--- src/rtl/lsqueue_gen_pkg.sv ---
// Shared RISC-V load/store definitions: funct3 encodings, size codes, legality helpers.
// Latency: n/a (constants and pure functions only).
// Backpressure: n/a.
package lsqueue_gen_pkg;

  // Load funct3 encodings; stores reuse the low two bits as the size code.
  localparam logic [2:0] F3_B  = 3'b000;
  localparam logic [2:0] F3_H  = 3'b001;
  localparam logic [2:0] F3_W  = 3'b010;
  localparam logic [2:0] F3_D  = 3'b011;
  localparam logic [2:0] F3_BU = 3'b100;
  localparam logic [2:0] F3_HU = 3'b101;
  localparam logic [2:0] F3_WU = 3'b110;

  localparam logic [1:0] SZ_B = 2'd0;
  localparam logic [1:0] SZ_H = 2'd1;
  localparam logic [1:0] SZ_W = 2'd2;
  localparam logic [1:0] SZ_D = 2'd3;

  function automatic logic xlen_legal(input int xlen);
    return (xlen == 32) || (xlen == 64);
  endfunction

  // Unencodable funct3 values are folded into the misaligned rejection path.
  function automatic logic f3_legal(input logic is_st, input logic [2:0] f3, input int xlen);
    logic ok;
    ok = (f3 != 3'b111) && !(is_st && f3[2]);
    if ((xlen == 32) && ((f3 == F3_D) || (f3 == F3_WU))) ok = 1'b0;
    return ok;
  endfunction

  // Address bits that must be zero for an access of the given size.
  function automatic logic [2:0] align_mask(input logic [1:0] sz);
    case (sz)
      SZ_B:    return 3'b000;
      SZ_H:    return 3'b001;
      SZ_W:    return 3'b011;
      default: return 3'b111;
    endcase
  endfunction

endpackage

--- src/rtl/fifo_gen.sv ---
// Generic synchronous FIFO with flush and occupancy count.
// Latency: push visible at data_o the cycle after the write; pop is a pointer advance.
// Backpressure: push while full is accepted only when a pop happens in the same cycle.
// Ports: clk_i/reset_i (async, active-high), flush_i clears pointers, push_i/data_i write,
//        pop_i advances head, data_o is the head entry, count_o is the occupancy.
module fifo_gen #(
  parameter int C_WIDTH   = 8,
  parameter int C_DEPTH_X = 2
) (
  input  logic               clk_i,
  input  logic               reset_i,
  input  logic               flush_i,
  input  logic               push_i,
  input  logic [C_WIDTH-1:0] data_i,
  input  logic               pop_i,
  output logic [C_WIDTH-1:0] data_o,
  output logic [C_DEPTH_X:0] count_o
);
  localparam int C_DEPTH = 1 << C_DEPTH_X;
  localparam int C_PW    = C_DEPTH_X + 1;

  if (C_DEPTH_X < 1) begin : g_depth_chk
    $error("fifo_gen: C_DEPTH_X must be at least 1");
  end

  logic [C_WIDTH-1:0] r_mem [C_DEPTH];
  logic [C_PW-1:0]    r_wr_ptr;
  logic [C_PW-1:0]    r_rd_ptr;
  logic               w_full;
  logic               w_wr;
  logic               w_rd;

  assign count_o = r_wr_ptr - r_rd_ptr;
  assign w_full  = (count_o == C_PW'(C_DEPTH));
  assign w_wr    = push_i & (~w_full | pop_i);
  assign w_rd    = pop_i & (count_o != '0);
  assign data_o  = r_mem[r_rd_ptr[C_DEPTH_X-1:0]];

  // Storage is reset so the head reads as zero out of reset.
  always_ff @(posedge clk_i or posedge reset_i) begin
    if (reset_i) begin
      r_wr_ptr <= '0;
      r_rd_ptr <= '0;
      for (int i = 0; i < C_DEPTH; i++) r_mem[i] <= '0;
    end else if (flush_i) begin
      r_wr_ptr <= '0;
      r_rd_ptr <= '0;
    end else begin
      if (w_wr) begin
        r_mem[r_wr_ptr[C_DEPTH_X-1:0]] <= data_i;
        r_wr_ptr <= r_wr_ptr + C_PW'(1);
      end
      if (w_rd) r_rd_ptr <= r_rd_ptr + C_PW'(1);
    end
  end

endmodule

--- src/rtl/lsqueue_gen.sv ---
// In-order load/store queue: request FIFO to memory, response-control FIFO for writeback.
// Latency: enqueue->dreqvalid 1 cycle; response->lsq_reg_wr 1 cycle (registered).
// Backpressure: exs_full_o when request FIFO full; issue stalls on dreqready_i low or max outstanding.
// Ports: exs_* enqueue side, lsq_reg_* writeback, plic_int_* fault pulses, dreq*/drsp* memory port.
module lsqueue_gen
  import lsqueue_gen_pkg::*;
#(
  parameter int C_XLEN        = 32,
  parameter int C_REQ_DEPTH_X = 2,
  parameter int C_RSP_DEPTH_X = 2
) (
  input  logic                clk_i,
  input  logic                reset_i,
  input  logic                clk_en_i,
  input  logic                flush_i,
  input  logic                exs_lq_wr_i,
  input  logic                exs_sq_wr_i,
  input  logic [2:0]          exs_funct3_i,
  input  logic [1:0]          exs_hpl_i,
  input  logic [4:0]          exs_regd_addr_i,
  input  logic [C_XLEN-1:0]   exs_addr_i,
  input  logic [C_XLEN-1:0]   exs_regs2_data_i,
  output logic                exs_full_o,
  output logic                exs_empty_o,
  output logic                exs_misaligned_o,
  output logic                lsq_reg_wr_o,
  output logic [4:0]          lsq_reg_addr_o,
  output logic [C_XLEN-1:0]   lsq_reg_data_o,
  output logic                plic_int_laf_o,
  output logic                plic_int_saf_o,
  input  logic                dreqready_i,
  output logic                dreqvalid_o,
  output logic                dreqwrite_o,
  output logic [1:0]          dreqsize_o,
  output logic [1:0]          dreqhpl_o,
  output logic [C_XLEN/8-1:0] dreqbe_o,
  output logic [C_XLEN-1:0]   dreqaddr_o,
  output logic [C_XLEN-1:0]   dreqdata_o,
  output logic                drspready_o,
  input  logic                drspvalid_i,
  input  logic                drsprerr_i,
  input  logic                drspwerr_i,
  input  logic [C_XLEN-1:0]   drspdata_i
);
  localparam int C_NB  = C_XLEN / 8;
  localparam int C_LO  = $clog2(C_NB);
  localparam int C_QW  = C_REQ_DEPTH_X + 1;
  localparam int C_KW  = C_RSP_DEPTH_X + 1;

  if (!xlen_legal(C_XLEN)) begin : g_xlen_chk
    $error("lsqueue_gen: C_XLEN must be 32 or 64");
  end

  typedef struct packed {
    logic              write;
    logic [2:0]        funct3;
    logic [1:0]        hpl;
    logic [4:0]        regd;
    logic [C_XLEN-1:0] addr;
    logic [C_XLEN-1:0] data;
  } req_t;

  typedef struct packed {
    logic            write;
    logic [C_LO-1:0] lo;
    logic [4:0]      regd;
    logic [2:0]      funct3;
  } rspc_t;

  req_t              w_req_in, w_req_head;
  rspc_t             w_rspc_in, w_rspc_head;
  logic [C_QW-1:0]   w_req_cnt;
  logic [C_KW-1:0]   w_rsp_cnt;
  logic              w_enq, w_misal, w_flush, w_req_push, w_req_pop, w_rsp_pop;
  logic              w_req_empty, w_req_full, w_rsp_empty, w_rsp_full, w_live;
  logic [C_LO-1:0]   w_lo;
  logic [C_NB-1:0]   w_mask;
  logic [C_XLEN-1:0] w_ld_sh, w_ld_data;
  logic [C_KW-1:0]   r_kill;
  logic              r_reg_wr, r_laf, r_saf, r_misal;
  logic [4:0]        r_reg_addr;
  logic [C_XLEN-1:0] r_reg_data;

  // Enqueue side; flush in the same cycle discards the enqueue.
  assign w_enq      = exs_lq_wr_i | exs_sq_wr_i;
  assign w_misal    = w_enq & (~f3_legal(exs_sq_wr_i, exs_funct3_i, C_XLEN) |
                               ((exs_addr_i[2:0] & align_mask(exs_funct3_i[1:0])) != 3'b000));
  assign w_flush    = clk_en_i & flush_i;
  assign w_req_push = clk_en_i & w_enq & ~w_misal & ~flush_i;
  assign w_req_in   = '{write: exs_sq_wr_i, funct3: exs_funct3_i, hpl: exs_hpl_i,
                        regd: exs_regd_addr_i, addr: exs_addr_i, data: exs_regs2_data_i};

  fifo_gen #(.C_WIDTH($bits(req_t)), .C_DEPTH_X(C_REQ_DEPTH_X)) u_req_fifo (
    .clk_i(clk_i), .reset_i(reset_i), .flush_i(w_flush),
    .push_i(w_req_push), .data_i(w_req_in), .pop_i(w_req_pop),
    .data_o(w_req_head), .count_o(w_req_cnt)
  );

  assign w_req_empty = (w_req_cnt == '0);
  assign w_req_full  = (w_req_cnt == C_QW'(1 << C_REQ_DEPTH_X));
  assign w_rsp_empty = (w_rsp_cnt == '0);
  assign w_rsp_full  = (w_rsp_cnt == C_KW'(1 << C_RSP_DEPTH_X));

  // Issue side; valid is also gated by clk_en_i so a frozen block never completes a handshake.
  assign dreqvalid_o = clk_en_i & ~flush_i & ~w_req_empty & ~w_rsp_full;
  assign w_req_pop   = dreqvalid_o & dreqready_i;
  assign w_lo        = w_req_head.addr[C_LO-1:0];
  assign dreqwrite_o = w_req_head.write;
  assign dreqsize_o  = w_req_head.funct3[1:0];
  assign dreqhpl_o   = w_req_head.hpl;
  assign dreqaddr_o  = w_req_head.addr;
  assign dreqbe_o    = w_mask << w_lo;

  always_comb begin
    w_mask     = C_NB'(8'hFF);
    dreqdata_o = w_req_head.data;
    case (w_req_head.funct3[1:0])
      SZ_B: begin w_mask = C_NB'(1);  dreqdata_o = {(C_NB){w_req_head.data[7:0]}};      end
      SZ_H: begin w_mask = C_NB'(3);  dreqdata_o = {(C_NB/2){w_req_head.data[15:0]}};   end
      SZ_W: begin w_mask = C_NB'(15); dreqdata_o = {(C_NB/4){w_req_head.data[31:0]}};   end
      default: ;
    endcase
  end

  // Response-control FIFO is never flushed: killed entries drain through the kill counter.
  assign w_rspc_in = '{write: w_req_head.write, lo: w_lo, regd: w_req_head.regd,
                       funct3: w_req_head.funct3};

  fifo_gen #(.C_WIDTH($bits(rspc_t)), .C_DEPTH_X(C_RSP_DEPTH_X)) u_rsp_fifo (
    .clk_i(clk_i), .reset_i(reset_i), .flush_i(1'b0),
    .push_i(w_req_pop), .data_i(w_rspc_in), .pop_i(w_rsp_pop),
    .data_o(w_rspc_head), .count_o(w_rsp_cnt)
  );

  assign drspready_o = drspvalid_i & ~w_rsp_empty;
  assign w_rsp_pop   = clk_en_i & drspready_o;
  assign w_live      = w_rsp_pop & (r_kill == '0);

  always_comb begin
    w_ld_sh = drspdata_i >> {w_rspc_head.lo, 3'b000};
    case (w_rspc_head.funct3)
      F3_B:    w_ld_data = C_XLEN'($signed(w_ld_sh[7:0]));
      F3_H:    w_ld_data = C_XLEN'($signed(w_ld_sh[15:0]));
      F3_W:    w_ld_data = C_XLEN'($signed(w_ld_sh[31:0]));
      F3_BU:   w_ld_data = C_XLEN'(w_ld_sh[7:0]);
      F3_HU:   w_ld_data = C_XLEN'(w_ld_sh[15:0]);
      F3_WU:   w_ld_data = C_XLEN'(w_ld_sh[31:0]);
      default: w_ld_data = w_ld_sh;
    endcase
  end

  always_ff @(posedge clk_i or posedge reset_i) begin
    if (reset_i) begin
      r_kill     <= '0;
      r_reg_wr   <= 1'b0;
      r_laf      <= 1'b0;
      r_saf      <= 1'b0;
      r_misal    <= 1'b0;
      r_reg_addr <= '0;
      r_reg_data <= '0;
    end else if (clk_en_i) begin
      // Every entry still outstanding at the flush predates it; the one popped now is not killed.
      if (flush_i)                        r_kill <= w_rsp_cnt - C_KW'(w_rsp_pop);
      else if (w_rsp_pop && r_kill != '0) r_kill <= r_kill - C_KW'(1);
      r_reg_wr <= w_live & ~w_rspc_head.write;
      r_laf    <= w_live & ~w_rspc_head.write & drsprerr_i;
      r_saf    <= w_live & w_rspc_head.write & drspwerr_i;
      r_misal  <= w_misal & ~flush_i;
      if (w_live && !w_rspc_head.write) begin
        r_reg_addr <= w_rspc_head.regd;
        r_reg_data <= drsprerr_i ? '0 : w_ld_data;
      end
    end
  end

  assign lsq_reg_wr_o     = r_reg_wr;
  assign lsq_reg_addr_o   = r_reg_addr;
  assign lsq_reg_data_o   = r_reg_data;
  assign plic_int_laf_o   = r_laf;
  assign plic_int_saf_o   = r_saf;
  assign exs_misaligned_o = r_misal;
  assign exs_full_o       = w_req_full;
  assign exs_empty_o      = w_req_empty & w_rsp_empty & (r_kill == '0) & ~r_reg_wr;

endmodule

--- config.mk ---
export PLATFORM = asap7
export DESIGN_NAME = lsqueue_gen
export DESIGN_NICKNAME = d
export VERILOG_FILES = /design/src/rtl/lsqueue_gen_pkg.sv /design/src/rtl/fifo_gen.sv /design/src/rtl/lsqueue_gen.sv
export SDC_FILE = /design/constraint.sdc
export NUM_CORES = 1
export LEC_CHECK = 0
export BUFFER_PORTS_ARGS = -buffer_cell BUFx4_ASAP7_75t_R
export CAP_MARGIN = 10
export CORE_MARGIN = 0.75
export CORE_UTILIZATION = 40
export CORNER = TC
export CTS_BUF_LIST = BUFx8_ASAP7_75t_R
export CTS_CLUSTER_DIAMETER = 10
export CTS_CLUSTER_SIZE = 14
export DETAILED_ROUTE_END_ITERATION = 8
export PLACE_DENSITY = 0.63
export SYNTH_ARGS = -nofsm -noshare
export SYNTH_HDL_FRONTEND = slang
export SYNTH_HIERARCHICAL = 1
export SYNTH_MINIMUM_KEEP_SIZE = 0
export SYNTH_SLANG_ARGS = --single-unit
--- constraint.sdc ---
# times in ps, capacitances in fF
create_clock -name clk_i -period 1070 [get_ports clk_i]
set_input_delay 107 -clock clk_i [delete_from_list [all_inputs] [get_ports clk_i]]
set_output_delay 107 -clock clk_i [all_outputs]
set_load 10 [all_outputs]
==> results of run 1 <==
[worst max path at each step]
stage | depth (start not counted) | slack [ps] | endpoint
floorplan | 1 | 115 | u_req_fifo/r_mem[0]
global placement | 11 | 318 | u_req_fifo/r_mem[48]
detailed placement | 11 | 314 | u_req_fifo/r_mem[48]
CTS | 8 | 307 | dreqdata_o[12]
global route | 11 | 278 | u_req_fifo/r_mem[48]
finish | 11 | 301 | u_req_fifo/r_mem[154]
[synthesized netlist by cell type, types with 2 or more instances]
library cell	instances	area share (%)
AND2x2	63	1.7
AND3x1	13	0.36
AND3x2	2	0.064
AO21x1	158	4.3
AO21x2	3	0.096
AO22x2	8	0.36
AO32x1	14	0.51
AOI211x1	2	0.11
AOI21x1	15	0.55
BUFx12f	15	1.2
BUFx2	88	2.0
BUFx3	47	1.3
BUFx4f	2	0.073
BUFx6f	9	0.41
DFFASRHQNx1	400	47
FAx1	2	0.13
INVx1	173	2.4
NAND2x1	440	12
NOR2x1	20	0.55
OA211x2	104	3.8
OA21x2	359	11
OAI21x1	99	3.6
OR2x2	108	3.0
OR3x1	22	0.60
OR4x1	15	0.48
OR4x2	2	0.073
TIEHIx1	3	0.041
XNOR2x1	3	0.16
XNOR2x2	11	0.55
XOR2x2	2	0.10
[logic make-up (layout without fill, tap and decap cells)]
group	count (synthesis)	in the layout	synth area share (%)
adders and majority gates	2	2	0.128
and+or+nand+nor	691	691	19.1
DFF	400	400	47.4
other	4	401	0.0547
buffers and inverters	335	469	7.41
AOI/OAI and AO/OA	766	766	25.0
xor gates and xnor gates	17	17	0.871
[worst reg2reg max path, stage by stage (launching register included)]
cell,delay (ps)
DFFASRHQNx1,104
INVx1,24
BUFx3,65
FAx1,172
OR3x1,51
AND3x1,21
AND2x2,26
INVx1,13
AND3x2,37
AO21x2,67
BUFx3,94
OA21x2,77
[final cells by class]
| cell class | instances | area [um2] |
|---|---|---|
| fillers | 3951 | 430 |
| flip-flops and latches | 400 | 152 |
| multi-input cells | 1476 | 144 |
| repair buffers | 252 | 26.4 |
| tie cells | 401 | 17.5 |
| inverters | 173 | 7.70 |
| well taps | 261 | 7.61 |
| clock buffers | 39 | 6.82 |
| clock inverters | 5 | 0.612 |
[sequential cells by signal, indices dropped and copies added (netlist names), 3 cells and up]
signal,flops
r_kill,3
u_req_fifo/r_wr_ptr,3
lsq_reg_data_o,32
u_req_fifo/r_rd_ptr,3
u_rsp_fifo/r_rd_ptr,3
u_rsp_fifo/r_mem,44
u_req_fifo/r_mem,300
u_rsp_fifo/r_wr_ptr,3
lsq_reg_addr_o,5
[per-stage QoR]
step	total power [mW]	util, %	setup WS (ps)	std cells	hold WS [ps]
after detailed placement	1.28	44.7	314	2962	57.1
after global routing	1.60	45.7	278	3007	44.4
after global placement	1.28	44.7	318	2962	56.7
final	1.55	45.7	301	3007	50.2
after floorplan	1.14	-	115	2612	54.8
after CTS	1.55	45.7	307	3006	45.5
[cell usage in the layout (no fill, tap or decap), drive strengths merged]
cell and n:
AND2 63, AND3 15, AND4 2, AO21 161, AO22 9, AO221 1
AO32 14, AOI21 15, AOI211 2, AOI22 1, BUF 291, CKINVDC 1
DFFASRHQN 400, FA 2, INV 177, NAND2 441, NAND3 1, NOR2 20
NOR3 1, OA21 359, OA211 104, OAI21 99, OAI22 1, OR2 108
OR3 22, OR4 17, OR5 1, TIEHI 400, TIELO 1, XNOR2 14
XOR2 3
[layer usage]
| metal | share of wire, % | wire length (um) | up-vias | global-route usage, % |
|---|---|---|---|---|
| M2 | 41 | 2940 | 12695 | 24.7 |
| M6 | 0 | 0 | 0 | 0 |
| M4 | 11 | 779 | 143 | 2.98 |
| M7 | 0 | 0 | - | 0 |
| M5 | 2.9 | 210 | 2 | 2.04 |
| M1 | - | - | 7940 | - |
| M3 | 46 | 3320 | 1294 | 18.3 |
[power by group]
group	switching, mW	internal (mW)	total (mW)
clock	0.145	0.126	0.271
sequential	0.0722	0.519	0.591
combinational	0.378	0.305	0.683
total	0.595	0.951	1.55
==> flow_metrics.tcl, run 1 <==
set metrics [dict create \
    outcome "finished, violations left" \
    leakagePower_nw 306 \
    gp_congestion 0.568 \
    relSlewSlack_pct -1.32 \
    start_kind "register" \
    cts-resized-gates 0 \
    wire_per_inst_um 2.41 \
    grt-ovfl-total 0 \
    track_usage_pct 9.75 \
    tns_ps 0 \
    p_per_area_mw_per_mm2 4260 \
    yosysSeqAreaShare_pct 47.4 \
    cts_tree "built" \
    synthDistinctLibCells 43 \
    cp-startpoint "u_rsp_fifo/r_rd_ptr[1]" \
    cp_slowest_stage_delay_ps 168 \
    clockBufferDepth 3 \
    start_util_pct 40.3 \
    fin_area_um2 363 \
    dieArea_um2 886 \
    fin_crit_ps 769 \
    cts_setup_buffers 0 \
    worst-path-buf-inv 4 \
    peakVddDrop_mv 1.42 \
    rr_startpoint "u_rsp_fifo/r_rd_ptr[1]" \
    ys.flop_type "DFFASRHQNx1" \
    violations "max-slew violations" \
    firstDrtPassIters 4 \
    rr_worst_depth 11 \
    core_region_area_um2 793 \
    fin_crit_sh_pct 71.9 \
    hold_buffers 0 \
    grt_max_degree 151 \
    rrSetupSlack_ps 301 \
    ant_nets 0 \
    clockRootBuffer "BUFx8" \
    r2r-end "u_req_fifo/r_mem[154]" \
    num_antenna_cells 0 \
    viasPerCell 7.34 \
    rsz0062_at_grt "no" \
    critPathArrivalTime_ps 837 \
    min_path_type "in2async" \
    critPathKind "reg2reg" \
    clkTransAtPathRegs_ps 19 \
    first_global_vias 20233 \
    io_pins 234 \
    wl_um 7250 \
    crit_chain "INVx1 > BUFx3 > FAx1 > OR3x1 > AND3x1 > AND2x2 > INVx1 > AND3x2 > AO21x2 > BUFx3 > OA21x2" \
    die_x_um 29.8 \
    worstSkewPairLatency_ps 86 \
    drive_above_1_share_pct 35.3 \
    yosys_warnings 34 \
    cts_buffers 35 \
    placed_area_um2 355 \
    via_count 22074 \
    fmax_mhz 1300 \
    fin_nets 2857 \
    dp_hpwl_um 4550 \
    area_delta_synth_final_pct 13.4 \
    syn_inst 2215 \
    cp_data_required_time_ps 1137 \
    drcViolationCount 0 \
    worstPathMaxFanout 44 \
    setup_viol_count_final 0 \
    end_kind "register" \
    critPathSlowestCell "FAx1" \
    avgSynthCellArea_um2 0.144 \
    skew_ps 6.04 \
    worst_pin_slew_ps 324 \
    syn_area_um2 320 \
    h-tree-depth 2 \
    die_y_um 29.8 \
    async_flop_share_pct 100 \
    yosys_register_bits 400 \
    cap_violations 0 \
    std_cell_rows 104 \
    clock_sinks 400 \
    port_buffers 233 \
    slew_violations 21 \
    grt_pass1_wl_um 11300 \
    cpLargestDelayFamily "buffers and inverters" \
    hold_viol 0 \
    first_iter_violations 449 \
]
Power figures use the tool's default switching activity.
==> run 2: changes to the inputs <==
Settings changed: PLACE_DENSITY 0.63 to 0.66.
Clock period 1070 ps to 685 ps, I/O delays scaled along.
==> run 2 against run 1 <==
Compared with the run above: the flow still finishes with violations (max-slew violations); sequential share of layout area is 0.18 points lower; worst setup slack got worse by 280 ps; die area did not move; via count is 0.41% lower; largest power group unchanged.
==> flow_metrics.tcl, run 2 (synthesis results as in run 1) <==
set metrics [dict create \
    start_util_pct 40.3 \
    fmax_mhz 1510 \
    slew_violations 42 \
    die_x_um 29.8 \
    dieArea_um2 886 \
    gp_congestion 0.563 \
    drcViolationCount 0 \
    die_y_um 29.8 \
    mostFrequentLayoutCell "NAND2x1" \
    seq_area_um2 152 \
    worst-path-buf-inv 2 \
    first_global_vias 20045 \
    skew_ps 6.65 \
    drive_above_1_share_pct 35.6 \
    crit_cells 10 \
    via_count 21984 \
    final_cells 3019 \
    wl_m2_um 2750 \
    critPathKind "reg2reg" \
    ant_nets 0 \
    end_kind "register" \
    rrSetupSlack_ps 25 \
    crit_top_cell "AND2x2" \
    top_register "u_req_fifo/r_mem" \
    leakagePower_nw 311 \
    first_iter_violations 443 \
    fin_util_pct 45.9 \
    violations "max-slew violations" \
    mostFrequentLayoutCells "NAND2x1, DFFASRHQNx1, TIEHIx1, OA21x2, BUFx4" \
    tns_ps 0 \
    area_delta_synth_final_pct 13.9 \
    core_region_area_um2 793 \
    top_layer "M5" \
    dp_cells 2973 \
    std_cell_rows 104 \
    fin_nets 2869 \
    rsz0062_at_grt "no" \
    cp_data_required_time_ps 752 \
    clockRootBuffer "BUFx8" \
    fin_crit_ps 660 \
    clockBufferDepth 3 \
    dp_hpwl_um 4520 \
    relSlewSlack_pct -17.0 \
    viasPerCell 7.28 \
    p_per_area_mw_per_mm2 6660 \
    worstSkewPairLatency_ps 87 \
    min_path_type "in2async" \
    multiInputGateArea_um2 144 \
    fin_area_um2 364 \
    port_buffers 233 \
    placed_area_um2 356 \
    clock_sinks 400 \
    start_kind "register" \
    fin_crit_sh_pct 96.4 \
    fill_cells 3951 \
    wl_um 7170 \
    wire_per_inst_um 2.37 \
    h-tree-depth 2 \
    rr_startpoint "u_rsp_fifo/r_wr_ptr[0]" \
    num_antenna_cells 0 \
    hold_viol 0 \
    cp-startpoint "u_rsp_fifo/r_wr_ptr[0]" \
    worstSetupEndpoint "u_req_fifo/r_mem[153]" \
    grt-ovfl-total 0 \
    rr_worst_depth 10 \
    cts_tree "built" \
    grt_max_degree 147 \
    peakVddDrop_mv 2.16 \
    r2r-end "u_req_fifo/r_mem[153]" \
    worst_pin_slew_ps 374 \
    clkTransAtPathRegs_ps 18 \
    crit_chain "AND2x2 > FAx1 > OR3x1 > AND3x1 > AND2x2 > INVx1 > AND3x2 > AO21x2 > BUFx10 > OA21x2" \
    io_pins 234 \
    critPathArrivalTime_ps 727 \
    cpLargestDelayFamily "simple AND/OR/NAND/NOR gates" \
    grt_pass1_wl_um 11100 \
    route.m3.wl_um 3480 \
    worstPathMaxFanout 101 \
    critPathSlowestCell "FAx1" \
    track_usage_pct 9.60 \
    cap_violations 0 \
    largest_register_ffs 300 \
    firstDrtPassIters 4 \
    outcome "finished, violations left" \
    cts_buffers 36 \
    setup_viol_count_final 0 \
    hold_buffers 0 \
    m4WireLength_um 766 \
    cp_slowest_stage_delay_ps 139 \
]
run 2: repair_timing:
item                                    CTS  global route
setup buffers                             0             0
endpoints found under the setup margin    0            19
hold endpoints to repair                  0             0
gates resized for setup                   0             2
run 2: cell type report:
class,instances,share of cell area (%)
Sequential cell,400,41.6
Multi-Input combinational cell,1476,39.6
Timing Repair Buffer,263,7.60
Tie cell,401,4.82
Inverter,173,2.13
Tap cell,261,2.09
Clock buffer,38,1.83
Clock inverter,7,0.256
run 2: how the worst min path moves through the flow:
stage	cells past startpoint	to
final	2	u_req_fifo/r_rd_ptr[0]
after global routing	2	u_req_fifo/r_rd_ptr[0]
after detailed placement	1	lsq_reg_data_o[2]
after floorplan	1	lsq_reg_data_o[0]
after CTS	2	u_req_fifo/r_mem[227]
after global placement	1	lsq_reg_data_o[1]
run 2: metal layers:
layer | global-route usage [%] | vias up
M1 | - | 7964
M7 | 0 | -
M4 | 2.69 | 163
M2 | 23.3 | 12519
M6 | 0 | 0
M5 | 1.83 | 0
M3 | 19.2 | 1338
run 2: power by group:
group          total, mW  internal (mW)  switching (mW)
clock              0.431          0.196           0.235
sequential         0.924          0.811           0.113
combinational       1.07          0.477           0.592
run 2: stage by stage:
step                      total power, mW  hold WS [ps]  worst slack, ps
after CTS                            2.43          4.96             28.2
after floorplan                      1.78          54.8             29.7
after global routing                 2.50         0.458             8.41
after global placement               2.00          56.4              107
after detailed placement             2.01          57.0              101
final                                2.42          4.69             24.7
==> run 3: changes to the inputs <==
Settings changed: CELL_PAD_IN_SITES_DETAIL_PLACEMENT set to 1, CELL_PAD_IN_SITES_GLOBAL_PLACEMENT set to 1, PLACE_DENSITY 0.66 to 0.74.
Clock period 685 ps to 680 ps, I/O delays scaled along.
==> run 3 against run 2 <==
Compared with the run above: the flow still finishes with violations (max-slew violations); clock skew decreased by 0.96 ps; power increased by 0.58%; sequential power increased by 0.9%; die area unchanged; critical path type is now reg2out; highest routed layer unchanged.
==> flow_metrics.tcl, run 3 (synthesis results as in run 1) <==
set metrics [dict create \
    dieArea_um2 886 \
    core_region_area_um2 793 \
    mostFrequentLayoutCell "NAND2x1" \
    critPathArrivalTime_ps 597 \
    cts_tree "built" \
    hold_viol 0 \
    skew_ps 5.69 \
    fin_crit_ps 665 \
    violations "max-slew violations" \
    mostFrequentLayoutCells "NAND2x1, DFFASRHQNx1, TIEHIx1, OA21x2, BUFx4" \
    start_kind "register" \
    rsz0062_at_grt "no" \
    route.m3.wl_um 3740 \
    first_iter_violations 543 \
    die_y_um 29.8 \
    wl_m2_um 3130 \
    crit_chain "BUFx10 > NAND2x1 > OA211x2 > AO21x1 > NOR2x1 > BUFx4" \
    dp_hpwl_um 4990 \
    viasPerCell 7.40 \
    setup_viol_count_final 0 \
    outcome "finished, violations left" \
    timing.hold.ws_ps 11.5 \
    grt_pass1_wl_um 12000 \
    track_usage_pct 10.4 \
    cp_slowest_stage_delay_ps 85 \
    cp_data_required_time_ps 612 \
    m4WireLength_um 717 \
    start_util_pct 40.3 \
    tns_ps 0 \
    clock_sinks 400 \
    critPathKind "reg2out" \
    top_register "u_req_fifo/r_mem" \
    worstPathMaxFanout 166 \
    leakagePower_nw 308 \
    worst_pin_slew_ps 394 \
    worstSkewPairLatency_ps 87 \
    peakVddDrop_mv 2.08 \
    fin_nets 2864 \
    port_buffers 233 \
    via_count 22325 \
    firstDrtPassIters 4 \
    clkTransAtPathRegs_ps 19 \
    drive_above_1_share_pct 35.4 \
    h-tree-depth 2 \
    clockBufferDepth 3 \
    power_mw 2.44 \
    clockRootBuffer "BUFx8" \
    io_pins 234 \
    p_per_area_mw_per_mm2 6720 \
    num_antenna_cells 0 \
    fill_cells 5059 \
    cap_violations 0 \
    wire_per_inst_um 2.57 \
    gp_congestion 0.547 \
    first_global_vias 21402 \
    end_kind "primary output" \
    largest_register_ffs 300 \
    grt-ovfl-total 0 \
    cts_setup_buffers 0 \
    fmax_mhz 1500 \
    grt_max_degree 167 \
    fin_crit_sh_pct 97.8 \
    min_path_type "in2reg" \
    ant_nets 0 \
    area_delta_synth_final_pct 13.5 \
    slew_violations 68 \
    std_cell_rows 104 \
    cts_buffers 35 \
    hold_buffers 0 \
    drcViolationCount 0 \
    relSlewSlack_pct -23.2 \
    die_x_um 29.8 \
    wl_um 7740 \
    critPathSlowestCell "DFFASRHQNx1" \
    cts-resized-gates 0 \
    rrSetupSlack_ps 82 \
]
## run 3: power breakdown
group          total (mW)  switching (mW)  leakage, nW  internal (mW)
sequential          0.932           0.115         77.4          0.817
clock               0.424           0.234         9.43          0.190
combinational        1.08           0.602          221          0.481
## run 3: routing by layer
layer  GRT usage [%]  share of wire [%]  up-vias
M6                 0                  0        0
M2              25.6                 40    13048
M5              1.55                2.0        0
M4              2.94                9.3      147
M7                 0                  0        -
M3              20.9                 48     1174
M1                 -                  -     7956
## run 3: layout make-up
| type | count | area, um2 | area share [%] |
|---|---|---|---|
| clock buffers | 37 | 6.47 | 1.78 |
| clock inverters | 8 | 0.744 | 0.205 |
| inverters | 173 | 7.74 | 2.13 |
| multi-input cells | 1476 | 144 | 39.8 |
| flip-flops and latches | 400 | 152 | 41.8 |
| well taps | 261 | 7.61 | 2.10 |
| tie cells | 401 | 17.5 | 4.83 |
| repair buffers | 259 | 26.9 | 7.42 |
## run 3: path summary, 6_finish.rpt
kind | from | endpoint | depth (start not counted)
min | exs_addr_i[15] | u_req_fifo/r_mem[122] | 2
min in group asynchronous | reset_i | u_req_fifo/r_mem[291] | 2
max | u_req_fifo/r_rd_ptr[1] | dreqbe_o[0] | 6
max reg2reg | u_rsp_fifo/r_wr_ptr[1] | u_req_fifo/r_mem[20] | 9
max in group asynchronous | reset_i | u_req_fifo/r_mem[220] | 3
min reg2reg | lsq_reg_data_o[4] | lsq_reg_data_o[4] | 1
## run 3: critical path: cells and delay by family (launching register included)
kind,cells,cell delay (ps)
AO/OA/AOI/OAI,2,102
buffers and inverters,2,105
flip-flops,1,85
AND/OR/NAND/NOR,2,96
## run 3: stage by stage
step / cell area [um2] / std cells / worst slack [ps] / utilization (%)
finish: 363 / 3015 / 15.2 / 45.8
global route: 363 / 3015 / 47.9 / 45.8
CTS: 363 / 3015 / 22.8 / 45.8
detailed placement: 356 / 2970 / 88.0 / 44.9
global placement: 356 / 2970 / 88.7 / 44.9
floorplan: 337 / 2612 / 24.7 / -
